===== src/rtl/fifo_drain_arbiter_pkg.sv =====
// fifo_drain_arbiter_pkg: flit/word widths and drain FSM state encoding shared by the arbiter files
package fifo_drain_arbiter_pkg;
  localparam int FlitWidth = 82;
  localparam int ChildrenWidth = 3;
  localparam int ValidBitPos = FlitWidth - 1;
  localparam int WordWidth = FlitWidth + ChildrenWidth;
  typedef enum logic [1:0] {
    IDLE  = 2'd0,
    FETCH = 2'd1,
    HOLD  = 2'd2
  } state_t;
endpackage


===== src/rtl/fifo_drain_arbiter_rr_pick.sv =====
// fifo_drain_arbiter_rr_pick: first set req bit searching upward from ptr with wrap; ports req/ptr in, found/sel out
module fifo_drain_arbiter_rr_pick #(
  parameter int N = 4,
  parameter int LG = 2
) (
  input  logic [N-1:0]  req,
  input  logic [LG-1:0] ptr,
  output logic          found,
  output logic [LG-1:0] sel
);
  always_comb begin
    found = |req;
    sel = '0;
    for (int i = N - 1; i >= 0; i--) begin
      if (req[(int'(ptr) + i) % N]) sel = LG'((int'(ptr) + i) % N);
    end
  end
endmodule


===== src/rtl/fifo_drain_arbiter.sv =====
// fifo_drain_arbiter: round-robin drain of NumPorts 1-cycle-read FIFOs onto one valid/ready channel; ports clk, rst, fifo_empty/fifo_data in, fifo_rd_en out, out_data/out_port/out_valid out, out_ready in, busy out
module fifo_drain_arbiter
  import fifo_drain_arbiter_pkg::*;
#(
  parameter int NumPorts = 4,
  parameter int lg_numports = 2,
  parameter int FlitWidth = fifo_drain_arbiter_pkg::FlitWidth,
  parameter int ChildrenWidth = fifo_drain_arbiter_pkg::ChildrenWidth,
  parameter int WordWidth = FlitWidth + ChildrenWidth
) (
  input  logic                          clk,
  input  logic                          rst,
  input  logic [NumPorts-1:0]           fifo_empty,
  input  logic [NumPorts*WordWidth-1:0] fifo_data,
  output logic [NumPorts-1:0]           fifo_rd_en,
  output logic [WordWidth-1:0]          out_data,
  output logic [lg_numports-1:0]        out_port,
  output logic                          out_valid,
  input  logic                          out_ready,
  output logic                          busy
);
  state_t state, state_nxt;
  logic [lg_numports-1:0] grant, rr_ptr, sel;
  logic found, issue;
  logic [WordWidth-1:0] word;
  fifo_drain_arbiter_rr_pick #(.N(NumPorts), .LG(lg_numports)) u_pick (
    .req(~fifo_empty),
    .ptr(rr_ptr),
    .found(found),
    .sel(sel)
  );
  assign word = fifo_data[int'(grant)*WordWidth +: WordWidth];
  assign busy = state != IDLE;
  always_comb begin
    issue = !rst && found && (state == IDLE || (state == HOLD && out_ready));
    fifo_rd_en = issue ? NumPorts'(1) << sel : '0;
    state_nxt = issue ? FETCH
              : state == FETCH ? (word[FlitWidth-1] ? HOLD : IDLE)
              : (state == HOLD && out_ready) ? IDLE
              : state;
  end
  always_ff @(posedge clk or posedge rst) begin
    if (rst) begin
      state <= IDLE;
      grant <= '0;
      rr_ptr <= '0;
      out_data <= '0;
      out_port <= '0;
      out_valid <= 1'b0;
    end else begin
      state <= state_nxt;
      if (issue) grant <= sel;
      if (state == FETCH) begin
        rr_ptr <= (int'(grant) == NumPorts - 1) ? '0 : grant + 1'b1;
        if (word[FlitWidth-1]) begin
          out_data <= word;
          out_port <= grant;
          out_valid <= 1'b1;
        end
      end
      if (state == HOLD && out_ready) out_valid <= 1'b0;
    end
  end
endmodule


===== config.mk =====
export PLATFORM = ihp-sg13g2
export DESIGN_NAME = fifo_drain_arbiter
export DESIGN_NICKNAME = d
export VERILOG_FILES = /design/src/rtl/fifo_drain_arbiter_pkg.sv /design/src/rtl/fifo_drain_arbiter_rr_pick.sv /design/src/rtl/fifo_drain_arbiter.sv
export SDC_FILE = /design/constraint.sdc
export NUM_CORES = 1
export LEC_CHECK = 0
export BUFFER_PORTS_ARGS = -buffer_cell sg13g2_buf_2
export CAP_MARGIN = 20
export CORE_MARGIN = 22
export CORE_UTILIZATION = 48
export DETAILED_ROUTE_END_ITERATION = 12
export PLACE_DENSITY_LB_ADDON = 0.2
export SKIP_LAST_GASP = 1
export SLEW_MARGIN = 20
export SYNTH_ARGS = -nofsm -noshare
export SYNTH_HDL_FRONTEND = slang
export SYNTH_SLANG_ARGS = --single-unit

===== constraint.sdc =====
create_clock -name clk -period 6 [get_ports clk]
set_clock_uncertainty 0.15 [all_clocks]
set_input_delay 0.3 -clock clk [delete_from_list [all_inputs] [get_ports clk]]
set_output_delay 0.3 -clock clk [all_outputs]
set_load 0.005 [all_outputs]

==> impl_metrics.ini, run 1 <==
[status]
status = finished, violations left
violations = fanout limit

[detailed_routing]
drtIter0Drc = 292
firstDrtPassIters = 4
wl_metal4_um = 520
drc_errors = 0
antenna_left = 0
viasPerCell = 5.94
wl_metal3_um = 15900
routedWlPerCell_um = 40.5
wirelength_um = 33300
drt-metal2-wl_um = 16800
dr_total_vias = 4885

[logic_synthesis]
seq_area_frac_synth_pct = 44.2
synth_fp_nets = 687
syn_avg_cell_area_sq_um = 30.6
synth_cells = 340
ys_types = 28
yosysWarningCount = 1
ys_ff_latch = 94
syn_area_sq_um = 10400
yosysTopAreaCell = dfrbpq_1
synth_top_cell_area_share_pct = 44.2
synth_area_leaders = dfrbpq_1 (44%), mux4_1 (31%), mux2_1 (15%)
synthFlopType = dfrbpq_1

[cells_and_area]
layout_common_cells = buf_2 (439), dfrbpq_1 (94), mux4_1 (84), mux2_1 (84), buf_1 (55)
area_growth_pct = 44.2
layout.nets = 1169
layout.cells.non_filler = 822
drive_gt1_share_pct = 56.9
final_common_cell = buf_2
n_antenna_cell = 0

[timing]
timing.fmax_mhz = 368
hold_viol = 0
setup_viol_count_final = 0
finalCritPeriodShare_pct = 45.3
drv_fanout = 1
tightest_slew_ns = 0.395
slew_headroom_pct = 84.2
final_max_slew_viol_count = 0
period_needed_ns = 2.72
rsz0062_at_grt = no
tns_ns = 0

[floorplan]
die-area_sq_um = 36600
rows = 38
taps = 0
ios = 440
die_w_um = 191
initial_utilization_pct = 49.4
coreArea_sq_um = 21100
die_h_um = 191

[clock_network]
cts.sinks = 94
clk_pin_slew_worst_paths_ns = 0.03
clkLatencyLatePin_ns = 0.29
htree_levels = 4
cts_tree = built
cts_hold_buf = 0
cts_buffers = 17
cts_root_buf = buf_8
postCtsSetupBuffers = 0
cts.repair.resized = 0
clockBufferDepth = 2

[worst_hold_path]
hold_class = in -> async

[critical_path]
cp_common_cell = buf_1
cp_slowest_stage_delay_ns = 0.40
worstPathRequired_ns = 6.03
critPathKind = reg -> reg
worst-path-max-fanout = 8
critPathLaunchType = flip-flop
cp_slowest_cell = buf_1
crit_buf_inv = 5
cp_top_family = buffers and inverters
crit_path_cell_trace = buf_1 > buf_1 > buf_1 > buf_1 > buf_1 > mux4_1 > mux2_1
setup.worst_path.end_class = flip-flop
crit_arrival_ns = 2.74

[place]
gp_congestion = 0.668
io_buffers = 439
dp_hpwl_um = 29600
place_inst = 803

[global_route]
grt_pass1_vias = 5531
grtUsageTotal_pct = 11.7
grt_max_degree = 17
antenna_found_initial = 0
grt_overflow = 0
grt_first_pass_wirelength_um = 46000

[job]
drv_cap = 0

[power]
ir_drop_mv = 5.00
powerDensity_nw_per_um2 = 239
leakagePower_nw = 524
registers in the layout, summed over array words and instances (netlist names):
register   cells
grant          2
out_data      85
out_port       2
out_valid      1
rr_ptr         2
state          2
cell type report:
class | count | area [sq um]
Clock inverter | 2 | 10.9
Sequential cell | 94 | 4600
Inverter | 4 | 21.8
Clock buffer | 17 | 749
Fill cell | 876 | 6080
Timing Repair Buffer | 494 | 4380
Multi-Input combinational cell | 211 | 5250
report_power, final:
group,internal (mW),total (mW),switching (mW)
clock network,0.400,0.585,0.185
registers,1.29,1.40,0.112
logic,1.03,1.59,0.567
total,2.72,3.58,0.863
worst reg2reg max path, delay by kind of cell, from the launching register on:
kind,cells,stage delay (ns)
flops,1,0.20
buf+inv,5,1.78
mux,2,0.46
cell families (layout without fill, tap and decap cells):
logic type      after synthesis  after routing  share of synthesized area (%)
simple gates                 26             26                           2.53
buf+inv                      35            517                           5.42
mux                         176            176                           46.9
compound gates                8              8                          0.819
xor+xnor                      1              1                          0.139
flops                        94             94                           44.2
Yosys cell counts, drive strengths merged (2+ instances only):
library cell  instances
buf                  31
nor2b                 3
nor3                  2
nand2                 2
mux4                 84
inv                   4
a21o                  2
or2                   3
o21ai                 4
mux2                 92
nand2b                4
nor2                  5
and3                  3
dfrbpq               94
per-stage QoR:
stage | hold slack [ns] | cell area (sq um) | utilization [%] | total power [mW] | setup WS, ns
3_5_place_dp | 0.156 | 14300 | 67.6 | 3.01 | 3.27
3_3_place_gp | 0.143 | 14300 | 67.6 | 2.97 | 3.39
4_1_cts | 0.0984 | 15000 | 71.2 | 3.60 | 3.28
5_1_grt | 0.112 | 15000 | 71.2 | 3.73 | 3.15
6_report | 0.114 | 15000 | 71.2 | 3.58 | 3.28
2_1_floorplan | 0.135 | 10400 | - | 2.57 | 3.72
worst paths after layout:
check / slack [ns] / startpoint / endpoint / depth (start not counted)
max: 3.28 / grant[0]$_DFFE_PP0P_ / out_data[34]$_DFFE_PP0P_ / 7
min: 0.11 / rst / out_data[80]$_DFFE_PP0P_ / 2
max reg2reg: 3.28 / grant[0]$_DFFE_PP0P_ / out_data[34]$_DFFE_PP0P_ / 7
min reg2reg: 0.16 / out_data[81]$_DFFE_PP0P_ / out_data[81]$_DFFE_PP0P_ / 1
max in group asynchronous: 4.42 / rst / out_data[22]$_DFFE_PP0P_ / 7
min in group clk: 0.12 / out_ready / state[1]$_DFFE_PP0P_ / 4
metal layers:
layer | global-route usage [%] | share of wire [%] | vias up
Metal1 | - | - | 2501
Metal2 | 27.9 | 51 | 2313
Metal3 | 19.7 | 48 | 71
Metal4 | 0.0246 | 1.6 | 0
Metal5 | 0 | 0 | -
Power figures use the tool's default switching activity.
==> run 2: changes to the inputs <==
--- a/config.mk
+++ b/config.mk
@@ -5,10 +5,11 @@
 export SDC_FILE = /design/constraint.sdc
 export NUM_CORES = 1
 export LEC_CHECK = 0
+export ABC_AREA = 1
 export BUFFER_PORTS_ARGS = -buffer_cell sg13g2_buf_2
 export CAP_MARGIN = 20
 export CORE_MARGIN = 22
-export CORE_UTILIZATION = 48
+export CORE_UTILIZATION = 43
 export DETAILED_ROUTE_END_ITERATION = 12
 export PLACE_DENSITY_LB_ADDON = 0.2
 export SKIP_LAST_GASP = 1
==> constraint.sdc (replaced) <==
create_clock -name clk -period 2.25 [get_ports clk]
set_clock_uncertainty 0.15 [all_clocks]
set_input_delay 0.1125 -clock clk [delete_from_list [all_inputs] [get_ports clk]]
set_output_delay 0.1125 -clock clk [all_outputs]
set_load 0.005 [all_outputs]
==> impl_metrics.ini, run 2 <==
[status]
status = finished, violations left
violations = fanout limit

[critical_path]
crit_arrival_ns = 2.02
critPathLaunchType = flip-flop
critPathKind = reg -> reg
worst-path-max-fanout = 8
crit_buf_inv = 6
cp_slowest_stage_delay_ns = 0.39
cp_num_cells = 11
cp_common_cell = buf_1
setup.worst_path.end_class = flip-flop
crit_path_cell_trace = inv_2 > buf_1 > buf_1 > buf_1 > buf_1 > a21oi_1 > o21ai_1 > o21ai_1 > dlygate4sd3_1 > nor2_2 > a21oi_1
reg2regPathDepth = 11
worstPathRequired_ns = 2.27
cp_top_family = buffers and inverters
cp_slowest_cell = dlygate4sd3_1

[timing]
tightest_slew_ns = 0.273
hold_ws_ns = 0.0149
period_needed_ns = 1.99
timing.fmax_mhz = 501
tns_ns = 0
fin_ws_ns = 0.256
final_max_slew_viol_count = 0
finalCritPeriodShare_pct = 88.6
slew_headroom_pct = 89.1
setup_viol_count_final = 0
drv_fanout = 1
hold_viol = 0
rsz0062_at_grt = no

[cells_and_area]
largest_register_ffs = 85
multiInputGateArea_sq_um = 6080
n_antenna_cell = 0
seqCellArea_sq_um = 4600
area_growth_pct = 52.3
regMostFlops = out_data
design_area_sq_um = 19600
drive_gt1_share_pct = 33.3
fillers = 1558
layout_common_cells = buf_2 (442), o21ai_1 (236), inv_1 (167), a21oi_1 (162), dlygate4sd3_1 (138)
layout.nets = 2002
final_common_cell = buf_2

[floorplan]
die_w_um = 217
ios = 440
coreArea_sq_um = 29400
taps = 0
die-area_sq_um = 47100
rows = 45
initial_utilization_pct = 43.8
die_h_um = 217

[global_route]
grt_pass1_vias = 8953
grtUsageTotal_pct = 12.1
top_usage_layer = Metal2
use_metal2_pct = 31.1
grt_first_pass_wirelength_um = 64600
metal3_usage_pct = 18.7
grt_overflow = 0
grt_max_degree = 17
use_metal4_pct = 0.159
antenna_found_initial = 0

[place]
postPlaceCellArea_sq_um = 16600
gp_congestion = 0.635
preCtsSetupSlack_ns = 0.614
dp_hpwl_um = 35300
io_buffers = 439

[clock_network]
clkLatencyLatePin_ns = 0.30
cts_tree = built
cts.repair.resized = 0
htree_levels = 4
postCtsSetupBuffers = 0
cts.sinks = 94
cts_hold_buf = 138
cts_buffers = 17
cts_root_buf = buf_8
clockBufferDepth = 2
clk_pin_slew_worst_paths_ns = 0.03

[worst_hold_path]
hold_class = in -> reg
hold_path_depth = 5

[logic_synthesis]
yosysWarningCount = 1
synthFlopType = dfrbpq_1
syn_avg_cell_area_sq_um = 12.8
yosysMostFrequentCell = o21ai_1
seq_area_frac_synth_pct = 35.7
synth_fp_nets = 1350
yosysTopAreaCell = dfrbpq_1
ys_types = 29
synth_cells = 1003
syn_area_sq_um = 12900
synth_top_cell_area_share_pct = 35.7
ys_ff_latch = 94
synth_area_leaders = dfrbpq_1 (36%), o21ai_1 (17%), a21oi_1 (11%)
ys_top_cells_by_count = o21ai_1 (236), inv_1 (165), a21oi_1 (162)

[detailed_routing]
routedWlPerCell_um = 26.7
wirelength_um = 44200
antenna_left = 0
firstDrtPassIters = 5
drtIter0Drc = 481
dr_total_vias = 9014
drc_errors = 0
viasPerCell = 5.45

[power]
leakagePower_nw = 769
ir_drop_mv = 3.93
powerDensity_nw_per_um2 = 208
power_mw = 4.09

[job]
drv_cap = 0
## run 2: power breakdown
part	internal (mW)	switching [mW]
clock	1.07	0.492
combinational	0.332	0.160
sequential	2.04	0
## run 2: final cells by class
class / instances / share of cell area [%]
clock buffers: 17 / 3.82
clock inverters: 2 / 0.0555
inverters: 169 / 4.80
multi-input cells: 661 / 31.0
flip-flops and latches: 94 / 23.5
repair buffers: 712 / 36.9
## run 2: through the flow
stage	std cells	util, %
global route	1655	66.8
detailed placement	1498	56.5
finish	1655	66.8
CTS	1655	66.8
floorplan	1003	-
global placement	1498	56.5
## run 2: worst register-to-register path, stage by stage (launching register included)
cell	delay, ns
dfrbpq_1	0.21
inv_2	0.11
buf_1	0.19
buf_1	0.18
buf_1	0.16
buf_1	0.18
a21oi_1	0.10
o21ai_1	0.05
o21ai_1	0.05
dlygate4sd3_1	0.39
nor2_2	0.06
a21oi_1	0.04
## run 2: metal layers
| layer | wire [um] | vias to the layer above |
|---|---|---|
| Metal2 | 23400 | 4099 |
| Metal1 | - | 4627 |
| Metal5 | 1 | - |
| Metal4 | 1610 | 2 |
| Metal3 | 19200 | 286 |
## run 2: cell families after synthesis
group / count (synthesis) / share of synthesized area [%]
AOI/OAI and AO/OA: 426 / 30.9
xor gates and xnor gates: 3 / 0.338
buffers and inverters: 248 / 17.1
DFF: 94 / 35.7
and+or+nand+nor: 232 / 15.9
## run 2: worst paths after layout
kind	start	to	slack [ns]
max	grant[0]$_DFFE_PP0P_	out_data[42]$_DFFE_PP0P_	0.26
min reg2reg	out_data[10]$_DFFE_PP0P_	out_data[10]$_DFFE_PP0P_	0.13
max in group asynchronous	rst	state[1]$_DFFE_PP0P_	0.97
min	fifo_data[288]	out_data[33]$_DFFE_PP0P_	0.01
max reg2reg	grant[0]$_DFFE_PP0P_	out_data[42]$_DFFE_PP0P_	0.26
min in group asynchronous	rst	out_data[83]$_DFFE_PP0P_	0.43
